[src/rtl/multi_counter_sram_pkg.sv]
// Shared definitions for the SRAM-backed counter bank.
//   op_t        : 3-bit command opcode
//   state_t     : zero-sweep / run state
//   OP_WRITE_B  : attribute bit set when an opcode writes the counter back
//   OP_OUTPUT_B : attribute bit set when an opcode produces a response
//   op_attr()   : opcode -> attribute bits
package multi_counter_sram_pkg;

  typedef enum logic [2:0] {
    OP_NOP  = 3'd0,
    OP_INIT = 3'd1,
    OP_ADD  = 3'd2,
    OP_SUB  = 3'd3,
    OP_QRY  = 3'd4,
    OP_FADD = 3'd5
  } op_t;

  typedef enum logic {
    ST_SWEEP = 1'b0,
    ST_RUN   = 1'b1
  } state_t;

  localparam int OP_WRITE_B  = 0;
  localparam int OP_OUTPUT_B = 1;

  // Undefined encodings behave as NOP: no write, no response.
  function automatic logic [1:0] op_attr(op_t op);
    logic [1:0] a;
    case (op)
      OP_INIT: a = 2'b01;
      OP_ADD:  a = 2'b01;
      OP_SUB:  a = 2'b01;
      OP_QRY:  a = 2'b10;
      OP_FADD: a = 2'b11;
      default: a = 2'b00;
    endcase
    return a;
  endfunction

endpackage

[src/rtl/multi_counter_sram_alu.sv]
// Combinational counter arithmetic.
//   op  : opcode of the executing command
//   a   : current counter value (after forwarding)
//   b   : command operand
//   res : new counter value (wrapped or clamped according to SAT)
//   ovf : carry out of ADD/FADD or borrow out of SUB
module multi_counter_sram_alu
  import multi_counter_sram_pkg::*;
#(
  parameter int W   = 32,
  parameter int SAT = 0
) (
  input  logic [2:0]   op,
  input  logic [W-1:0] a,
  input  logic [W-1:0] b,
  output logic [W-1:0] res,
  output logic         ovf
);

  logic [W:0] sum;
  logic [W:0] diff;

  // Bit W of the widened result is the carry (add) or borrow (sub).
  assign sum  = {1'b0, a} + {1'b0, b};
  assign diff = {1'b0, a} - {1'b0, b};

  // Select result and overflow flag by opcode.
  always_comb begin
    res = a;
    ovf = 1'b0;
    case (op)
      OP_INIT: begin
        res = b;
        ovf = 1'b0;
      end
      OP_ADD, OP_FADD: begin
        ovf = sum[W];
        if ((SAT != 0) && sum[W]) begin
          res = {W{1'b1}};
        end else begin
          res = sum[W-1:0];
        end
      end
      OP_SUB: begin
        ovf = diff[W];
        if ((SAT != 0) && diff[W]) begin
          res = {W{1'b0}};
        end else begin
          res = diff[W-1:0];
        end
      end
      default: begin
        res = a;
        ovf = 1'b0;
      end
    endcase
  end

endmodule

[src/rtl/multi_counter_sram.sv]
// Bank of N W-bit counters held in a simple dual-port SRAM, driven by a
// four-stage command pipeline (S0 register, S1 read, S2 execute, S3 write
// back + output register). After every reset the SRAM is swept to zero
// while busy_r is high; commands presented during the sweep are dropped.
//   clk, rst           : clock, synchronous active-high reset
//   cmd_vld/cmd_rdy    : command handshake (cmd_rdy = ~busy_r)
//   cmd_op/id/dat      : opcode, counter index, operand
//   busy_r             : zero-sweep in progress
//   rsp_vld_r/id/dat   : response pulse for QRY / FADD
//   evt_vld_r/evt_id_r : carry/borrow event pulse
module multi_counter_sram
  import multi_counter_sram_pkg::*;
#(
  parameter int W   = 32,
  parameter int N   = 32,
  parameter int SAT = 0
) (
  input  logic                 clk,
  input  logic                 rst,
  input  logic                 cmd_vld,
  output logic                 cmd_rdy,
  input  logic [2:0]           cmd_op,
  input  logic [$clog2(N)-1:0] cmd_id,
  input  logic [W-1:0]         cmd_dat,
  output logic                 busy_r,
  output logic                 rsp_vld_r,
  output logic [$clog2(N)-1:0] rsp_id_r,
  output logic [W-1:0]         rsp_dat_r,
  output logic                 evt_vld_r,
  output logic [$clog2(N)-1:0] evt_id_r
);

  localparam int IW = $clog2(N);

  typedef struct packed {
    op_t           op;
    logic [IW-1:0] id;
    logic [W-1:0]  dat;
  } ucode_t;

  state_t        state;
  logic [IW-1:0] sweep_cnt;

  logic          s0_vld, s1_vld, s2_vld, s3_vld;
  ucode_t        s0_uc, s1_uc, s2_uc;
  logic [W-1:0]  s2_opv;
  op_t           s3_op;
  logic [IW-1:0] s3_id;
  logic [W-1:0]  s3_opv, s3_res;
  logic          s3_ovf;
  logic          s4_wr;
  logic [IW-1:0] s4_id;
  logic [W-1:0]  s4_res;

  logic [1:0]    s2_attr, s3_attr;
  logic          s2_wr, s3_wr;
  logic [W-1:0]  s1_fwd, s2_opv_f;
  logic [W-1:0]  alu_res;
  logic          alu_ovf;

  logic          mem_re, mem_we;
  logic [IW-1:0] mem_waddr;
  logic [W-1:0]  mem_wdata, mem_rdata;
  logic [W-1:0]  mem [N];

  assign cmd_rdy = ~busy_r;

  assign s2_attr = op_attr(s2_uc.op);
  assign s3_attr = op_attr(s3_op);
  assign s2_wr   = s2_vld & s2_attr[OP_WRITE_B];
  assign s3_wr   = s3_vld & s3_attr[OP_WRITE_B];

  // An S0 read that hits the address S3 is writing this edge is skipped; the
  // value is picked up from S4 one cycle later, so the SRAM never sees a
  // same-address read and write together.
  assign mem_re = s0_vld & ~(s3_wr & (s3_id == s0_uc.id));

  // Write port: zeros during the sweep, S3 write-back in run. A reset edge
  // blocks the write so a killed command leaves no trace.
  always_comb begin
    mem_we    = 1'b0;
    mem_waddr = s3_id;
    mem_wdata = s3_res;
    if (state == ST_SWEEP) begin
      mem_we    = ~rst;
      mem_waddr = sweep_cnt;
      mem_wdata = {W{1'b0}};
    end else begin
      mem_we    = ~rst & s3_wr;
      mem_waddr = s3_id;
      mem_wdata = s3_res;
    end
  end

  // Dual-port counter storage; contents are established by the sweep.
  always_ff @(posedge clk) begin
    if (mem_we) begin
      mem[mem_waddr] <= mem_wdata;
    end
    if (mem_re) begin
      mem_rdata <= mem[s0_uc.id];
    end
  end

  // S1 operand: youngest older writer wins (S2 result, then S3, then S4),
  // falling back to the SRAM read data.
  always_comb begin
    s1_fwd = mem_rdata;
    if (s2_wr && (s2_uc.id == s1_uc.id)) begin
      s1_fwd = alu_res;
    end else if (s3_wr && (s3_id == s1_uc.id)) begin
      s1_fwd = s3_res;
    end else if (s4_wr && (s4_id == s1_uc.id)) begin
      s1_fwd = s4_res;
    end else begin
      s1_fwd = mem_rdata;
    end
  end

  // S2 operand refresh from the two stages ahead of it.
  always_comb begin
    s2_opv_f = s2_opv;
    if (s3_wr && (s3_id == s2_uc.id)) begin
      s2_opv_f = s3_res;
    end else if (s4_wr && (s4_id == s2_uc.id)) begin
      s2_opv_f = s4_res;
    end else begin
      s2_opv_f = s2_opv;
    end
  end

  multi_counter_sram_alu #(
    .W   (W),
    .SAT (SAT)
  ) u_alu (
    .op  (s2_uc.op),
    .a   (s2_opv_f),
    .b   (s2_uc.dat),
    .res (alu_res),
    .ovf (alu_ovf)
  );

  // Zero-sweep FSM: SWEEP walks every address once, then RUN until reset.
  always_ff @(posedge clk) begin
    if (rst) begin
      state     <= ST_SWEEP;
      sweep_cnt <= {IW{1'b0}};
      busy_r    <= 1'b1;
    end else begin
      case (state)
        ST_SWEEP: begin
          sweep_cnt <= sweep_cnt + IW'(1);
          if (sweep_cnt == IW'(N - 1)) begin
            state  <= ST_RUN;
            busy_r <= 1'b0;
          end
        end
        ST_RUN: begin
          state  <= ST_RUN;
          busy_r <= 1'b0;
        end
        default: begin
          state     <= ST_SWEEP;
          sweep_cnt <= {IW{1'b0}};
          busy_r    <= 1'b1;
        end
      endcase
    end
  end

  // Command pipeline and registered outputs; reset clears every valid.
  always_ff @(posedge clk) begin
    if (rst) begin
      s0_vld    <= 1'b0;
      s1_vld    <= 1'b0;
      s2_vld    <= 1'b0;
      s3_vld    <= 1'b0;
      s4_wr     <= 1'b0;
      rsp_vld_r <= 1'b0;
      evt_vld_r <= 1'b0;
    end else begin
      s0_vld    <= cmd_vld & ~busy_r;
      s0_uc.op  <= op_t'(cmd_op);
      s0_uc.id  <= cmd_id;
      s0_uc.dat <= cmd_dat;

      s1_vld    <= s0_vld;
      s1_uc     <= s0_uc;

      s2_vld    <= s1_vld;
      s2_uc     <= s1_uc;
      s2_opv    <= s1_fwd;

      s3_vld    <= s2_vld;
      s3_op     <= s2_uc.op;
      s3_id     <= s2_uc.id;
      s3_opv    <= s2_opv_f;
      s3_res    <= alu_res;
      s3_ovf    <= alu_ovf;

      s4_wr     <= s3_wr;
      s4_id     <= s3_id;
      s4_res    <= s3_res;

      // Responses carry the pre-operation value (QRY: current, FADD: old).
      rsp_vld_r <= s3_vld & s3_attr[OP_OUTPUT_B];
      rsp_id_r  <= s3_id;
      rsp_dat_r <= s3_opv;
      evt_vld_r <= s3_vld & s3_ovf;
      evt_id_r  <= s3_id;
    end
  end

endmodule

[config.mk]
export PLATFORM = ihp-sg13g2
export DESIGN_NAME = multi_counter_sram
export DESIGN_NICKNAME = d
export VERILOG_FILES = /design/src/rtl/multi_counter_sram_pkg.sv /design/src/rtl/multi_counter_sram_alu.sv /design/src/rtl/multi_counter_sram.sv
export SDC_FILE = /design/constraint.sdc
export NUM_CORES = 2
export LEC_CHECK = 0
export BUFFER_PORTS_ARGS = -buffer_cell sg13g2_buf_2
export CORE_UTILIZATION = 67
export CTS_CLUSTER_SIZE = 6
export DETAILED_ROUTE_END_ITERATION = 10
export PLACE_DENSITY_LB_ADDON = 0.3
export SYNTH_ARGS = -nofsm -noshare
export SYNTH_HDL_FRONTEND = slang
export SYNTH_SLANG_ARGS = --single-unit
[constraint.sdc]
create_clock -name clk -period 6.85 [get_ports clk]
set_clock_uncertainty 0.1 [all_clocks]
set_input_delay 0.685 -clock clk [delete_from_list [all_inputs] [get_ports clk]]
set_output_delay 0.685 -clock clk [all_outputs]
set_load 0.005 [all_outputs]
# Yosys cells after proc, flatten, opt, wreduce, memory -nomap -nowiden
# Memories as Yosys holds them, arrays and structs flattened. A register that Yosys moved wholly into a read port is not among the register bits.
# Cells that the tools add are included.
word_totals:
  register_bits: 308
  out_inout_bits: 46
  ramBits: 1024
  n_memories: 1
  in_bits: 43
memory_table:
  columns: ["name", "words", "width", "read_ports", "rd_clocked_by_memory_dff", "wr", "line", "rtl"]
  rows:
  - ["mem", 32, 32, 1, 1, 1, "multi_counter_sram.sv:64", "logic [W-1:0] mem [N];"]
classes:
  n_mux: 18
  eq_ne: 18
  n_addsub: 3
  reduce_logical: 8
  bitwise_logic: 12
ops:
  columns: ["cell", "n"]
  rows:
  - ["$mux 32", 6]
  - ["$pmux 32 s3", 1]
  - ["$add 32x32->33", 1]
  - ["$sub 32x32->33", 1]
  - ["$eq 5x5->1", 6]
  - ["$eq 3x2->1 const B", 4]
  - ["$eq 3x3->1 const B", 4]
  - ["$and 1x1->1", 8]
  - ["$eq 3x1->1 const B", 2]
  - ["$pmux 1 s2", 3]
  - ["$pmux 2 s3", 1]
  - ["$reduce_or 3->1", 2]
  - ["$add 5x1->5 const B", 1]
  - ["$eq 5x5->1 const B", 1]
  - ["$logic_and 1x1->1", 5]
  - ["$mux 1", 5]
  - ["$mux 5", 1]
  - ["$not 1->1", 4]
  - ["$pmux 1 s3", 1]
  - ["$ne 2x1->1 const B", 1]
  - ["$reduce_or 2->1", 1]

# Depth between registers and ports, before layout
logic_depth:
  ltp_word: 9
  mapped_depth: 28

# Modules after synthesis
# Synthesis repeated with hierarchy kept, for this count alone.
hier_totals:
  hier_cells: 5435
  hier_area_um2: 127836.3
modules_own_cells:
  columns: ["mod", "n_inst", "cells_per_inst", "area_each_um2"]
  rows:
  - ["multi_counter_sram", 1, 4529, 118948.7]
  - ["multi_counter_sram_alu", 1, 906, 8887.5]

# Worst setup path before layout
# No wires, ideal clock.
synth_path:
  path_kind: "flip-flop to flip-flop"
  from: "register s2_uc[33] (netlist bit)"
  to: "register s3_res[24]"
  required_ns: 6.628
  stages_incl_launch_ff: 26
  path_buffers: 8
  slack_ns: 3.588
  t_arrival_ns: 3.040
  setup_ns: 0.122
  path_cell_list: "dfrbpq_1 > buf_16 > xnor2_1 > nand4_1 > buf_4 > buf_16 > o21ai_1 > a21o_2 > buf_8 > o21ai_1 > a221oi_1 > nor2_2 > a221oi_1 > buf_8 > a221oi_1 > buf_8 > or3_1 > a22oi_1 > buf_2 > nor4_1 > or4_1 > buf_1 > nor3_1 > mux2_1 > nand4_1 > mux2_1"
synth_via:
  elab_chain_len: 6
  elab_cells_between_ends: 9
  classes_between: "add/sub: 2; eq/ne: 2; mux: 3; reduce/logical: 2"
synth_rtl:
  columns: ["item", "line", "rtl"]
  rows:
  - ["start: declaration", "multi_counter_sram.sv:45", "ucode_t s0_uc, s1_uc, s2_uc;"]
  - ["start signal: assignment", "multi_counter_sram.sv:191", "s2_uc <= s1_uc;"]
  - ["$eq 5x5->1", "multi_counter_sram.sv:125", "end else if (s4_wr && (s4_id == s2_uc.id)) begin"]
  - ["$logic_and 1x1->1", "multi_counter_sram.sv:125", null]
  - ["$mux 32", "multi_counter_sram.sv:125", null]
  - ["$mux 32 *", "multi_counter_sram.sv:123", "if (s3_wr && (s3_id == s2_uc.id)) begin"]
  - ["$sub 32x32->33 / $add 32x32->33 (equally long branches)", "multi_counter_sram_alu.sv:25, multi_counter_sram_alu.sv:24", null]
  - ["$pmux 32 s3 *", "multi_counter_sram_alu.sv:31", "case (op)"]
  - ["end signal: assignment", "multi_counter_sram.sv:198", "s3_res <= alu_res;"]
  - ["end: declaration", "multi_counter_sram.sv:49", "logic [W-1:0] s3_opv, s3_res;"]
# Mark *: on every way between the ends. The rest lies on a longest branch, timed or not.
# A chain may end at the register's enable or synchronous reset.

# Worst setup path in the final report
layout_path:
  from: "register s2_uc[34] (netlist bit)"
  to: "register s3_res[30]"
# The elaborated chain is that of the path after synthesis.

==> results.txt <==
status = complete, but fails checks
failing checks = fanout limit
Clk Latency, worst-skew pair = 0.43 ns
period utilization = 0.7182
Leakage Power = 3.436 uW
grt ovf = 0
post-CTS resize count = 0
max-slew violation count = 0
CTS Buf Count = 309
cell taking the most area after synthesis = dfrbpq_1
Starting Density = 0.6742
#FFs+latches synth = 1364
Cell Chain, Critical Path = xnor2_1, nand4_1, buf_1, buf_1, o21ai_1, a21o_1, buf_1, nor2_1, a221oi_1, nor2_2, a221oi_1, a221oi_1, nor4_2, o21ai_1, a221oi_1, nor3_1, o21ai_1, xor2_1, a221oi_1, a21oi_1
Metal2 WL = 148.7 mm
num tapcells = 0
largest net degree at the start of global routing = 17
Mapped Cells = 6560
Max-Cap Viols = 0
critical path endpoint category = flop
# clock sinks = 1364
hold_ws = 0.1722 ns
internal power = 19040 uW
drt wl/cell = 35.76 um
VDD IR max = 4814 uV
Worst EP arrival = 5.11 ns
setup TNS = 0 ns
die width = 464.2 um
diodes inserted = 0
DR WL Metal3 = 113.1 mm
Layout area overhead = 20.50%
Data required, critical path = 7.04 ns
port bufs = 88
Tightest Pin Transition = 0.7241 ns
drt pass-1 iters = 5
Relative slew margins = 0.7112
Reg area = 66820 um^2
GR Util Metal3 = 0.2311
number of global-route vias before repair = 55910
combinational power share = 0.071
placed cell area = 133400 um^2
area occupied by multi-input gates = 49750 um^2
1st-iter DRT viols = 5851
die area = 215500 um^2
Layout Nets = 8359
clock root buffer = buf_16
type of the worst setup path = flop to flop
GR Util Metal4 = 0.03104
unrepaired setup endpoints after global routing = no
drc violations = 0
register clock-pin slew on the reported worst setup and hold paths = 0.02 ns
die height = 464.2 um
worst setup margin = 1.930 ns
CTS hold repair buffers = 0
Sw Share = 0.1775
final hold vios = 0
Mapped Area = 123400 um^2
Avg Inst Size Synth = 18.82 um^2
CORE AREA = 183100 um^2
clk buf depth = 4
Metal2 global-route usage = 0.4545
Post-DP HPWL = 189.5 mm
Slowest-stage cell, CP = a221oi_1
TritonCTS clock tree = done
sequential share of the synthesized area = 0.5413
Post-CTS Repair Setup Buffers = 0
min Tclk post-route = 4.920 ns
synth warn = 1
Final setup violation count = 0
Synth area leaders = dfrbpq_1 (54%), mux4_1 (9.8%), o21ai_1 (9.8%), nand2_1 (7.7%), buf_1 (4.2%)
critical path's top delay family = compound AO/OA/AOI/OAI gates
# H-tree levels = 6
Critical Path Fanout Max = 8
Yosys cell types = 39
CP Buf/Inv Count = 3
Clk pwr share = 0.438
initial antenna violation count = 0
gr busiest metal = Metal2
routability cong. = 0.5205
Max Freq = 203.3 MHz
Worst setup SP type = flop
Vias = 58950
aggregate routed wire length = 298.3 mm
top cell type's share of synthesized area = 0.5413
Filler cells = 5778
I/O Pins = 89
Flop pwr share = 0.490
crit-path most repeated cell = a221oi_1
max-fanout violation count = 1
# rows = 113
Metal4 routed WL = 36.02 mm
final core utilization = 0.8124
Vias per Instance = 7.066
share of post-route cells with drive strength above 1 = 0.05226
first-pass GRT wire length = 442.3 mm
dpl ws = 2.110 ns
most frequent cells in the layout = dfrbpq_1 (1364), tiehi (1364), o21ai_1 (1327), nand2_1 (1303), buf_1 (794)
crit-path max cell delay = 0.47 ns
Finished Cell Area = 148700 um^2
PD cells = 155.6 nW/um^2
HP Class = flop to flop
GRT Util Overall = 0.1731
sw power = 4109 uW
DRT antenna net count = 0
registers in the layout, indices dropped and copies added (netlist names), 3 cells and up:
| signal | cells |
|---|---|
| s2_opv | 32 |
| rsp_dat_r | 32 |
| s3_res | 32 |
| s3_id | 5 |
| s3_opv | 32 |
| s3_op | 3 |
| sweep_cnt | 5 |
| s1_uc | 40 |
| s2_uc | 40 |
| mem | 1024 |
| s4_id | 5 |
| mem_rdata | 32 |
| s0_uc | 40 |
| s4_res | 32 |
cell usage after synthesis:
master and count:
dfrbpq_1 1364, o21ai_1 1327, nand2_1 1303, buf_1 709
mux4_1 319, mux2_1 261, a21oi_1 203, nor2_1 176
nand3_1 91, a22oi_1 81, inv_1 74, xnor2_1 74
nor2b_1 67, nor3_1 64, a21o_1 63, a221oi_1 52
buf_2 48, nand2b_1 44, nor4_1 32, nand4_1 27
xor2_1 25, buf_4 23, and3_1 20, and2_1 19
buf_8 19, or2_1 19, nand3b_1 15, or3_1 13
or4_1 10, and4_1 6, a21oi_2 2, buf_16 2
nor3_2 2, a21o_2 1, nand2_2 1, nor2_2 1
nor4_2 1, or3_2 1, tiehi 1
area by class of cell:
type	count	area share
Multi-Input combinational cell	4320	0.3345
Timing Repair Buffer	883	0.04417
Tie cell	1364	0.06655
Clock buffer	337	0.1028
Inverter	74	0.002708
Sequential cell	1364	0.4492
Clock inverter	1	0.00007319
power groups by stage:
stage	sequential, uW	combinational, uW	clock (uW)
floorplan	11300	1380	0
global placement	11400	1540	0
detailed placement	11400	1570	0
CTS	11400	1590	10100
global route	11400	1750	10400
finish	11400	1650	10100
cells by family after synthesis:
family / after synthesis / share of synthesized area
simple gates: 1912 / 0.1221
compound gates: 1729 / 0.1325
flops: 1364 / 0.5413
buf+inv: 875 / 0.05555
mux: 580 / 0.1368
xor+xnor: 99 / 0.01164
other cells: 1 / 0.00005880
per-layer routing:
metal   vias to the layer above  share of wire
Metal3                     4320           0.38
Metal1                    26470              -
Metal5                        -         0.0018
Metal4                      100           0.12
Metal2                    28060           0.50
per-stage QoR:
stage,cells,total power (uW)
after floorplan,7923,12640
after global placement,8005,12960
after detailed placement,8005,12990
after CTS,8343,23030
after global routing,8343,23550
final,8343,23150
worst paths after layout:
kind | start | to | slack [ns] | cells after the start
setup reg to reg | s2_uc[34] | s3_res[30] | 1.93 | 20
hold / removal | s1_vld | s2_vld | 0.17 | 1
hold reg to reg | s1_vld | s2_vld | 0.17 | 1
setup / recovery | s2_uc[34] | s3_res[30] | 1.93 | 20
Power figures use the tool's default switching activity.
